`config.mk`:
```
export PLATFORM = asap7
export DESIGN_NAME = instr_loader
export DESIGN_NICKNAME = d
export VERILOG_FILES = /design/src/rtl/instr_loader.sv
export SDC_FILE = /design/constraint.sdc
export NUM_CORES = 1
export LEC_CHECK = 0
export ABC_AREA = 1
export BUFFER_PORTS_ARGS = -buffer_cell BUFx4_ASAP7_75t_R
export CAP_MARGIN = 10
export CORE_ASPECT_RATIO = 0.9
export CORE_MARGIN = 1.5
export CORE_UTILIZATION = 35
export CORNER = WC
export CTS_CLUSTER_DIAMETER = 20
export CTS_CLUSTER_SIZE = 24
export DETAILED_ROUTE_END_ITERATION = 6
export SYNTH_ARGS = -nofsm -noshare
export SYNTH_HDL_FRONTEND = slang
export SYNTH_SLANG_ARGS = --single-unit
```
`constraint.sdc`:
```
# times in ps, capacitances in fF
create_clock -name clk -period 590 [get_ports clk]
set_input_delay 88.5 -clock clk [delete_from_list [all_inputs] [get_ports clk]]
set_output_delay 88.5 -clock clk [all_outputs]
set_load 10 [all_outputs]
```
`src/rtl/instr_loader.sv`:
```
// Boot-time program loader. It takes a length-prefixed, big-endian byte stream
// and writes the words to consecutive instruction-memory addresses starting
// at 0. The CPU is held stalled for the whole session.
module instr_loader #(
  parameter int ADDR_W    = 11,
  parameter int DATA_W    = 16,
  parameter int MAX_WORDS = 2048
) (
  input  logic              clk,
  input  logic              rst,
  input  logic              start,
  input  logic              byte_valid,
  input  logic [7:0]        byte_data,
  output logic              byte_ready,
  output logic              mem_en_write,
  output logic [ADDR_W-1:0] mem_addr,
  output logic [DATA_W-1:0] mem_data,
  output logic              cpu_hold,
  output logic              done,
  output logic              err,
  output logic [ADDR_W:0]   word_count
);

  localparam logic [2:0] S_IDLE   = 3'd0;
  localparam logic [2:0] S_LEN_HI = 3'd1;
  localparam logic [2:0] S_LEN_LO = 3'd2;
  localparam logic [2:0] S_DAT_HI = 3'd3;
  localparam logic [2:0] S_DAT_LO = 3'd4;
  localparam logic [2:0] S_WRITE  = 3'd5;
  localparam logic [2:0] S_DONE   = 3'd6;
  localparam logic [2:0] S_ERR    = 3'd7;

  logic [2:0]    state;
  logic [15:0]   len;
  logic [7:0]    hi;
  logic          accept;
  logic [15:0]   len_rx;
  logic [ADDR_W:0] wc_inc;

  // Every output is a decode of the registered state, so nothing on the byte
  // inputs can reach the memory write strobe combinationally.
  assign byte_ready   = (state == S_LEN_HI) || (state == S_LEN_LO) ||
                        (state == S_DAT_HI) || (state == S_DAT_LO);
  assign mem_en_write = (state == S_WRITE);
  assign done         = (state == S_DONE);
  assign cpu_hold     = (state != S_IDLE);

  assign accept = byte_valid && byte_ready;
  // Full length as it will look once the low byte is latched.
  assign len_rx = {len[15:8], byte_data};
  // Counting is done on the wider word_count so len == MAX_WORDS terminates
  // without relying on the address register.
  assign wc_inc = word_count + 1'b1;

  // Loader FSM plus the datapath registers it steers.
  always_ff @(posedge clk) begin
    if (rst) begin
      state      <= S_IDLE;
      len        <= '0;
      hi         <= '0;
      mem_addr   <= '0;
      mem_data   <= '0;
      word_count <= '0;
      err        <= 1'b0;
    end else begin
      case (state)
        S_IDLE: begin
          if (start) begin
            state      <= S_LEN_HI;
            err        <= 1'b0;
            word_count <= '0;
            mem_addr   <= '0;
          end
        end
        S_LEN_HI: begin
          if (accept) begin
            len[15:8] <= byte_data;
            state     <= S_LEN_LO;
          end
        end
        S_LEN_LO: begin
          if (accept) begin
            len[7:0] <= byte_data;
            if (len_rx == 16'd0 || len_rx > 16'(MAX_WORDS)) begin
              state <= S_ERR;
              err   <= 1'b1;
            end else begin
              state <= S_DAT_HI;
            end
          end
        end
        S_DAT_HI: begin
          if (accept) begin
            hi    <= byte_data;
            state <= S_DAT_LO;
          end
        end
        S_DAT_LO: begin
          if (accept) begin
            mem_data <= DATA_W'({hi, byte_data});
            state    <= S_WRITE;
          end
        end
        S_WRITE: begin
          word_count <= wc_inc;
          // Saturate rather than wrap after the top address is written.
          if (mem_addr != '1) mem_addr <= mem_addr + 1'b1;
          if (16'(wc_inc) == len) state <= S_DONE;
          else                    state <= S_DAT_HI;
        end
        S_DONE:  state <= S_IDLE;
        S_ERR:   state <= S_IDLE;
        default: state <= S_IDLE;
      endcase
    end
  end

endmodule

```
==> results of run 1 <==
[metrics by stage]
step                      hold slack (ps)  setup WS [ps]  util [%]
after floorplan                     80.55          86.38         -
after global placement              83.05          105.7     38.15
after detailed placement            83.84          97.39     38.15
after CTS                           42.82         0.3800     39.16
after global routing                41.28          9.789     39.26
final                               45.08          28.34     39.26
[placed cells by master, fill, tap and decap left out, types with 12 or more instances in the layout]
| cell type | instances |
|---|---|
| DFFHQNx1 | 67 |
| AO32x1 | 12 |
| XOR2x2 | 12 |
| OA211x2 | 36 |
| OAI21x1 | 21 |
| NOR2x1 | 18 |
| BUFx4 | 64 |
| AOI21x1 | 25 |
| NAND2x1 | 62 |
| AND2x2 | 16 |
| INVx1 | 70 |
[cell type report]
class / count / area [sq um] / area share, %
clock buffer: 15 / 1.531 / 2.461
clock inverter: 1 / 0.07290 / 0.1172
inverter: 78 / 3.528 / 5.671
multi-input combinational: 265 / 28.84 / 46.36
sequential: 67 / 19.54 / 31.40
tap: 88 / 2.566 / 4.125
timing repair buffer: 62 / 6.138 / 9.866
[worst max path at each step]
stage	startpoint	end	slack, ps	cells after the start
3_5_place_dp	mem_addr[0]$_SDFFE_PP0P_	mem_addr[1]$_SDFFE_PP0P_	97	9
3_3_place_gp	word_count[2]$_SDFFE_PP0P_	state[0]$_SDFFE_PP0P_	106	11
5_1_grt	state[1]$_SDFFE_PP0P_	byte_ready	10	6
4_1_cts	state[1]$_SDFFE_PP0P_	byte_ready	0.4	6
6_report	state[1]$_SDFFE_PP0P_	byte_ready	28	6
2_1_floorplan	word_count[6]$_SDFFE_PP0P_	state[0]$_SDFFE_PP0P_	86	11
[power breakdown]
group          leakage (nW)  internal (mW)  switching, mW  total [mW]
Sequential              172          0.131         0.0123       0.144
Clock                  25.8         0.0350         0.0362      0.0712
Combinational           689         0.0537         0.0876       0.142
[what timing repair did]
action | CTS | global route
gates resized for setup | 0 | 1
setup buffers | 0 | 2
setup endpoints to repair | 0 | 2
hold buffers | 0 | 0
[cell usage after synthesis (all sizes together)]
cell | number | share of area [%]
INV | 78 | 6.3
NAND3 | 9 | 2.6
OR3 | 9 | 1.4
AOI21 | 25 | 5.2
OAI21 | 21 | 4.4
NOR2 | 23 | 4.1
OAI22 | 1 | 0.26
NOR3 | 3 | 0.86
AND3 | 10 | 1.6
NAND2 | 66 | 11
BUF | 57 | 7.7
AOI211 | 1 | 0.31
XOR2 | 13 | 3.7
AO32 | 12 | 2.5
AND2 | 17 | 2.7
AO21 | 5 | 0.78
XNOR2 | 2 | 0.60
OA21 | 11 | 2.0
OA211 | 36 | 7.5
DFFHQN | 67 | 35
AND5 | 1 | 0.21
[per-layer routing]
metal,vias to the layer above,routed length [microns],global-route usage [%],part of all wire [%]
M1,1505,-,-,-
M2,1986,493,13.01,46
M3,162,470,9.592,44
M4,36,86,2.099,8.0
M5,0,24,1.674,2.2
M6,0,0,0,0
M7,-,0,0,0
[state kept, by name, indices dropped and copies added (netlist names)]
| signal | count |
|---|---|
| err | 1 |
| mem_addr | 11 |
| mem_data | 16 |
| hi | 8 |
| word_count | 12 |
| len | 16 |
| state | 3 |
[kinds of logic after synthesis]
kind of cell,Yosys count,synth area share (%)
buffers and inverters,135,13.95
DFF,67,34.75
xor gates and xnor gates,15,4.331
AOI/OAI and AO/OA,112,22.85
and+or+nand+nor,138,24.12
[worst reg2reg max path, delay by kind of cell (launching register included)]
family	cells	stage delay (ps)
flip-flops	1	102
buffers and inverters	1	13
AO/OA/AOI/OAI	2	49
AND/OR/NAND/NOR	6	306
==> metrics.md, run 1 <==
| Metric | Value |
|---|---|
| Max Cap Viol | 0 |
| Final Cycle Share | 95.20% |
| Share of cells above drive strength 1 | 35.25% |
| Die X | 16.36 microns |
| Port buffer count | 55 |
| Die height | 15.02 microns |
| Clk pin slew, worst setup/hold paths | 33 ps |
| Most used cell, CP | INVx1 |
| Synth Register Bits | 67 |
| CP startpoint kind | flop |
| Routed len/inst | 1.865 microns |
| Worst Hold Endpoint | mem_addr[6]$_SDFFE_PP0P_ |
| Unrepaired setup endpoints after global routing | no |
| Core Rows | 44 |
| Core ar. | 158.5 sq um |
| Seq/Total Area, Yosys | 34.75% |
| Synth-to-layout area growth | 10.66% |
| Routed vias/inst | 6.405 |
| Initial Util | 35.48% |
| Final Skew | 5.943 ps |
| First-pass GRT wire length | 1697 microns |
| Achievable Freq | 1.780 GHz |
| Routability Congestion | 0.5385 |
| CP Capture Type | primary output |
| Post-Syn Nets | 479 |
| Count of different cell masters after synthesis | 29 |
| Number of buffers created by CTS | 9 |
| Flop-to-flop setup slack | 98 ps |
| Worst-skew pair later-pin latency | 91 ps |
| Worst Path Arrival | 473 ps |
| Reg2reg path depth | 9 |
| Design area | 62.21 sq um |
| Power Density | 5736 mW/mm^2 |
| Worst reg2reg startpoint | mem_addr[0]$_SDFFE_PP0P_ |
| Syn avg cell area | 0.1204 sq um |
| IO Count | 56 |
| Total Wirelength | 1074 microns |
| Mapped cell area | 56.22 sq um |
| Fill cells | 817 |
| Placed inst area | 60.45 sq um |
| Top delay family on crit path | simple AND/OR/NAND/NOR gates |
| Nets | 495 |
| Remaining antenna violation count after routing | 0 |
| Diodes inserted | 0 |
| Max incr delay on CP | 100 ps |
| WHS Path Cells | 2 |
| Count of pins over their slew limit | 0 |
| CTS max path bufs | 2 |
| Status | completed |
| Crit Path Max Fanout | 7 |
| Hold Path Class | primary input to flop |
| HP Start | rst |
| CTS Root Cell | BUFx4 |
| All-Layer GR Usage | 5.384% |
| Total power | 0.3568 mW |
| Final Hold Viols | 0 |
| Largest net degree at the start of global routing | 53 |
| Post-DP HPWL | 796.6 microns |
| Ys Warns | 1 |
| Vias | 3689 |
| Critical Path RT | 501 ps |
| DR pass1 iterations | 4 |
| Worst-path cell chain | INVx1 -> NOR2x1 -> NAND2x1 -> INVx1 -> OR3x1 -> BUFx4 |
| Drt initial violations | 82 |
| Max VDD drop | 1335 uV |
| H-tree depth | 3 |
| Final setup viols | 0 |
| Slew @ Worst Pin | 256.8 ps |
| Clk sinks | 67 |
| Crit path time final | 561.7 ps |
| Detailed-route DRC error count | 0 |
| Lkg Pwr | 886.4 nW |
| Vias in the first global route | 3462 |
| Final non-filler cell total | 576 |
| Crit Path Category | flop to primary output |
| Slowest cell on the critical path | DFFHQNx1 |
| CTS tree | built |
| Buf/Inv on CP | 3 |
| RR Endpoint | mem_addr[8]$_SDFFE_PP0P_ |
| Die area | 245.8 sq um |
| Worst relative slew slack | 19.75% |
| Post-synthesis cell count | 467 |
| Final TNS setup | 0 ps |
| Post-Place Cells | 558 |
| Total gr overflow | 0 |
Note: power is estimated with default switching activity, not from simulation.
==> run 2: changes to the inputs <==
--- a/config.mk
+++ b/config.mk
@@ -9,7 +9,7 @@
 export BUFFER_PORTS_ARGS = -buffer_cell BUFx4_ASAP7_75t_R
 export CAP_MARGIN = 10
 export CORE_ASPECT_RATIO = 0.9
-export CORE_MARGIN = 1.5
+export CORE_MARGIN = 2
 export CORE_UTILIZATION = 35
 export CORNER = WC
 export CTS_CLUSTER_DIAMETER = 20
==> constraint.sdc (replaced) <==
# times in ps, capacitances in fF
create_clock -name clk -period 610 [get_ports clk]
set_input_delay 91.5 -clock clk [delete_from_list [all_inputs] [get_ports clk]]
set_output_delay 91.5 -clock clk [all_outputs]
set_load 10 [all_outputs]
==> run 2 against run 1 <==
Sequential power is 3% lower. Setup slack better by 5.0 ps. Sequential cell count stayed put. Global-route usage is 0.46 points lower. Die area is 13% higher. Non-clock buffer count is 2 lower. Cell count is 0.69% lower. Worst hold slack better by 3.1 ps. Critical path depth is 2 lower. Sequential share of layout area is 0.12 points lower.
==> metrics.md, run 2 (same netlist as run 1, synthesis figures left out) <==
| Metric | Value |
|---|---|
| Initial Util | 36.45% |
| Final TNS setup | 0 ps |
| Post-DP HPWL | 824.7 microns |
| Power Density | 5774 mW/mm^2 |
| Crit Path Max Fanout | 16 |
| Drt initial violations | 97 |
| Psw | 0.1338 mW |
| Diodes inserted | 0 |
| Total gr overflow | 0 |
| Die area | 278.1 sq um |
| Setup slack after layout | 33.34 ps |
| Unrepaired setup endpoints after global routing | no |
| Finished Core Util | 40.50% |
| Worst hold slack | 48.14 ps |
| Final Skew | 5.589 ps |
| HP Start | rst |
| Final Cycle Share | 94.54% |
| H-tree depth | 3 |
| RR Endpoint | state[0]$_SDFFE_PP0P_ |
| Number of buffers created by CTS | 9 |
| Worst Path Arrival | 485 ps |
| Total power | 0.3606 mW |
| All-Layer GR Usage | 4.919% |
| First-pass GRT wire length | 1768 microns |
| Placed inst area | 60.33 sq um |
| Largest net degree at the start of global routing | 53 |
| Hold Path Class | primary input to flop |
| Worst relative slew slack | 28.27% |
| Fill cells | 807 |
| Clk network pwr share | 23.4% |
| Routability Congestion | 0.5674 |
| Die X | 17.36 microns |
| Die height | 16.02 microns |
| Commonest non-fill, non-tap cell in the layout | INVx1 |
| Crit Path Category | flop to primary output |
| Routed vias/inst | 6.483 |
| CTS max path bufs | 2 |
| IO Count | 56 |
| Synth-to-layout area growth | 11.10% |
| Critical Path RT | 519 ps |
| Final non-filler cell total | 572 |
| Reg2reg path depth | 11 |
| Flop-to-flop setup slack | 89 ps |
| Final Hold Viols | 0 |
| Clk pin slew, worst setup/hold paths | 34 ps |
| Achievable Freq | 1.734 GHz |
| Detailed-route DRC error count | 0 |
| Crit path time final | 576.7 ps |
| Post-Place Cells | 555 |
| Vias in the first global route | 3446 |
| Worst Hold Endpoint | mem_addr[0]$_SDFFE_PP0P_ |
| Nets | 493 |
| Share of cells above drive strength 1 | 34.98% |
| Design area | 62.46 sq um |
| Core ar. | 154.2 sq um |
| Routed len/inst | 1.939 microns |
| CTS Root Cell | BUFx4 |
| Sequential power share | 38.5% |
| Max VDD drop | 1614 uV |
| DP Worst Slack | 90.96 ps |
| Total Wirelength | 1109 microns |
| CP Capture Type | primary output |
| Clk sinks | 67 |
| Core Rows | 43 |
| Vias | 3708 |
| Port buffer count | 55 |
| Biggest regs | len (16), mem_data (16), word_count (12) |
| DR pass1 iterations | 4 |
| Lkg Pwr | 894.2 nW |
| Status | completed |
| Slew @ Worst Pin | 229.5 ps |
| Worst-skew pair later-pin latency | 92 ps |
| Sw Share | 37.11% |
| Worst reg2reg startpoint | word_count[1]$_SDFFE_PP0P_ |
| Resize count post-CTS | 0 |
| Comb power frac | 38.1% |
| Pint | 0.2259 mW |
| CP startpoint kind | flop |
| CTS tree | built |
| Remaining antenna violation count after routing | 0 |
| Max Cap Viol | 0 |
| Count of pins over their slew limit | 0 |
| WHS Path Cells | 2 |
| Final setup viols | 0 |
| Commonest cells after routing, fill and taps aside | 70 x INVx1, 67 x DFFHQNx1, 64 x BUFx4 |
[run 2: how the worst max path moves through the flow]
stage,startpoint,endpoint
floorplan,word_count[6]$_SDFFE_PP0P_,state[0]$_SDFFE_PP0P_
global placement,word_count[1]$_SDFFE_PP0P_,state[0]$_SDFFE_PP0P_
detailed placement,word_count[1]$_SDFFE_PP0P_,state[0]$_SDFFE_PP0P_
CTS,state[1]$_SDFFE_PP0P_,byte_ready
global route,state[0]$_SDFFE_PP0P_,mem_en_write
finish,state[0]$_SDFFE_PP0P_,mem_en_write
[run 2: timing repair]
action                                  CTS  global route
endpoints found under the setup margin    0             1
setup buffers                             0             1
hold buffers                              0             0
[run 2: worst max-delay path, cell delays in order, from the launching register on]
cell      delay, ps
DFFHQNx1        120
INVx1            55
AND3x1           53
BUFx2            78
BUFx4            83
[run 2: area by class of cell]
class / count / area [sq um] / area share (%)
clock inverters: 2 / 0.1458 / 0.2334
flip-flops and latches: 67 / 19.54 / 31.28
clock buffers: 14 / 1.910 / 3.058
well taps: 86 / 2.508 / 4.015
inverters: 78 / 3.528 / 5.649
multi-input cells: 265 / 28.84 / 46.17
repair buffers: 60 / 5.992 / 9.594
[run 2: power by group through the flow]
stage	combinational, mW	clock (mW)	sequential [mW]
global placement	0.136	0	0.144
CTS	0.138	0.0858	0.140
detailed placement	0.137	0	0.144
floorplan	0.124	0	0.141
global route	0.145	0.0893	0.140
finish	0.137	0.0845	0.139
[run 2: layer usage]
metal | wire (microns) | up-vias | track usage [%]
M1 | - | 1501 | -
M2 | 481 | 2024 | 11.42
M3 | 508 | 148 | 8.862
M4 | 90 | 35 | 2.371
M5 | 29 | 0 | 1.430
M6 | 0 | 0 | 0
M7 | 0 | - | 0
==> run 3: changes to the inputs <==
--- a/config.mk
+++ b/config.mk
@@ -5,7 +5,6 @@
 export SDC_FILE = /design/constraint.sdc
 export NUM_CORES = 1
 export LEC_CHECK = 0
-export ABC_AREA = 1
 export BUFFER_PORTS_ARGS = -buffer_cell BUFx4_ASAP7_75t_R
 export CAP_MARGIN = 10
 export CORE_ASPECT_RATIO = 0.9
==> run 3 against run 2 <==
Via count about the same. Maximum frequency grew 2.5%. Largest cell class unchanged. Sequential cell count unchanged.
==> metrics.md, run 3 <==
| Metric | Value |
|---|---|
| Status | completed |
| Remaining antenna violation count after routing | 0 |
| Final Skew | 6.294 ps |
| Vias in the first global route | 3348 |
| Resize count post-CTS | 0 |
| DP Worst Slack | 94.40 ps |
| Total gr overflow | 0 |
| Critical Path RT | 519 ps |
| Unrepaired setup endpoints after global routing | no |
| Slowest cell on the critical path | DFFHQNx1 |
| Syn avg cell area | 0.1221 sq um |
| CTS Root Cell | BUFx4 |
| Routed len/inst | 2.024 microns |
| Nets | 472 |
| Max incr delay on CP | 108 ps |
| Core Rows | 44 |
| Post-synthesis cell count | 463 |
| Ys Warns | 1 |
| Worst Path Arrival | 471 ps |
| Synth-to-layout area growth | 7.943% |
| Count of different cell masters after synthesis | 36 |
| Cts hold-fix bufs | 0 |
| Worst-skew pair later-pin latency | 92 ps |
| Synth Register Bits | 67 |
| Routed vias/inst | 6.714 |
| Synth async-reset ratio | 0% |
| Max VDD drop | 1002 uV |
| Commonest cells after routing, fill and taps aside | 67 x DFFHQNx1, 64 x BUFx4, 55 x INVx1 |
| Final setup viols | 0 |
| Clk sinks | 67 |
| IO Count | 56 |
| Die height | 16.06 microns |
| Slew @ Worst Pin | 228.5 ps |
| Detailed-route DRC error count | 0 |
| Port buffer count | 55 |
| Share of cells above drive strength 1 | 40.52% |
| Die X | 17.40 microns |
| All-Layer GR Usage | 4.887% |
| Top_reg_cell synth | DFFHQNx1 |
| Final Cycle Share | 92.20% |
| Total power | 0.2361 mW |
| Routability Congestion | 0.5601 |
| Post-Syn Nets | 475 |
| Crit Path Category | flop to primary output |
| M3 WL | 514 microns |
| Lkg Pwr | 895.6 nW |
| First-pass GRT wire length | 1750 microns |
| Biggest regs | len (16), mem_data (16), word_count (12) |
| CP startpoint kind | flop |
| Crit Path Max Fanout | 9 |
| CP Capture Type | primary output |
| Worst-path cell chain | INVx1 -> OR3x1 -> INVx1 -> BUFx4 |
| CTS max path bufs | 2 |
| Total Wirelength | 1117 microns |
| Core ar. | 158.5 sq um |
| Yosys top cell by area | DFFHQNx1 |
| Seq/Total Area, Yosys | 34.55% |
| Design area | 61.03 sq um |
| Drt initial violations | 121 |
| Crit path time final | 562.4 ps |
| Final TNS setup | 0 ps |
| Setup repair bufs after CTS | 0 |
| Largest net degree at the start of global routing | 53 |
| DR pass1 iterations | 4 |
| Vias | 3706 |
| M2 WL | 483 microns |
| Count of pins over their slew limit | 0 |
| CTS tree | built |
| Initial Util | 35.68% |
| Achievable Freq | 1.778 GHz |
| H-tree depth | 3 |
| Most used cell, CP | INVx1 |
| Top cell type's share of synthesized area | 34.55% |
| Dominant cells by area after synthesis | DFFHQNx1 35%, OA211x2 9.3%, BUFx2 8.6% |
| Hold Path Class | primary input to flop |
| Worst relative slew slack | 28.59% |
| Mapped cell area | 56.54 sq um |
| Diodes inserted | 0 |
| Finished Core Util | 38.52% |
| Number of buffers created by CTS | 9 |
| Clk pin slew, worst setup/hold paths | 34 ps |
| Wire length on M4 | 71 microns |
| Placed inst area | 59.11 sq um |
| Setup slack after layout | 47.58 ps |
| Die area | 279.3 sq um |
| Power Density | 3869 mW/mm^2 |
| Commonest non-fill, non-tap cell in the layout | DFFHQNx1 |
| Most common library cells after synthesis | 67 x BUFx2, 67 x DFFHQNx1, 56 x INVx1 |
| Final Hold Viols | 0 |
| Max Cap Viol | 0 |
| Post-DP HPWL | 840.8 microns |
run 3: changes by cell type after synthesis, moves of 7 or more:
cell	change
AO21x1	+13
AO32x1	-7
AOI21x1	-13
BUFx2	+14
INVx1	-15
NAND2x1	-20
NAND3x1	-7
OA211x2	+9
OAI21x1	-14
OR2x2	+15
OR3x1	+15
XNOR2x2	+9
run 3: path summary, 6_finish.rpt:
| kind | cells past startpoint | endpoint | slack [ps] | startpoint |
|---|---|---|---|---|
| worst max-delay path | 4 | mem_en_write | 48 | state[1]$_SDFFE_PP0P_ |
| worst min-delay path | 2 | word_count[2]$_SDFFE_PP0P_ | 49 | rst |
| worst max register to register | 6 | state[2]$_SDFFE_PP0P_ | 86 | word_count[3]$_SDFFE_PP0P_ |
| worst min register to register | 2 | err$_SDFFE_PP0P_ | 105 | err$_SDFFE_PP0P_ |
run 3: power breakdown:
part,switching (mW),internal (mW)
Clock,0.0365,0.0439
Combinational,0.0242,0.0191
Sequential,0.00332,0.108
run 3: cell type report:
type                            instances  area [sq um]
Fill cell                             806         97.42
Tap cell                               88         2.566
Multi-Input combinational cell        263         28.36
Clock buffer                           13         1.750
Sequential cell                        67         19.54
Clock inverter                          2        0.1750
Inverter                               57         2.522
Timing Repair Buffer                   62         6.124
run 3: per-layer routing:
layer / global-route usage [%] / vias up / part of all wire [%]
M2: 11.33 / 2005 / 43
M5: 2.061 / 0 / 4.2
M4: 1.761 / 52 / 6.4
M3: 8.778 / 151 / 46
M1: - / 1498 / -
M6: 0 / 0 / 0
M7: 0 / - / 0
run 3: critical path: cells and delay by family, from the launching register on:
family | cells | cell delay [ps]
buffers and inverters | 3 | 179
DFF | 1 | 108
and+or+nand+nor | 1 | 91
run 3: logic make-up after synthesis:
kind of cell / count (synthesis) / share of synthesized area [%]
buffers and inverters: 133 / 15.29
AOI/OAI and AO/OA: 104 / 21.35
DFF: 67 / 34.55
xor gates and xnor gates: 19 / 5.441
and+or+nand+nor: 140 / 23.36
run 3: metrics by stage:
step                cells  hold slack, ps
finish                552           49.45
detailed placement    537           103.9
CTS                   552           45.88
floorplan             463           100.9
global placement      537           105.6
global route          552           44.90
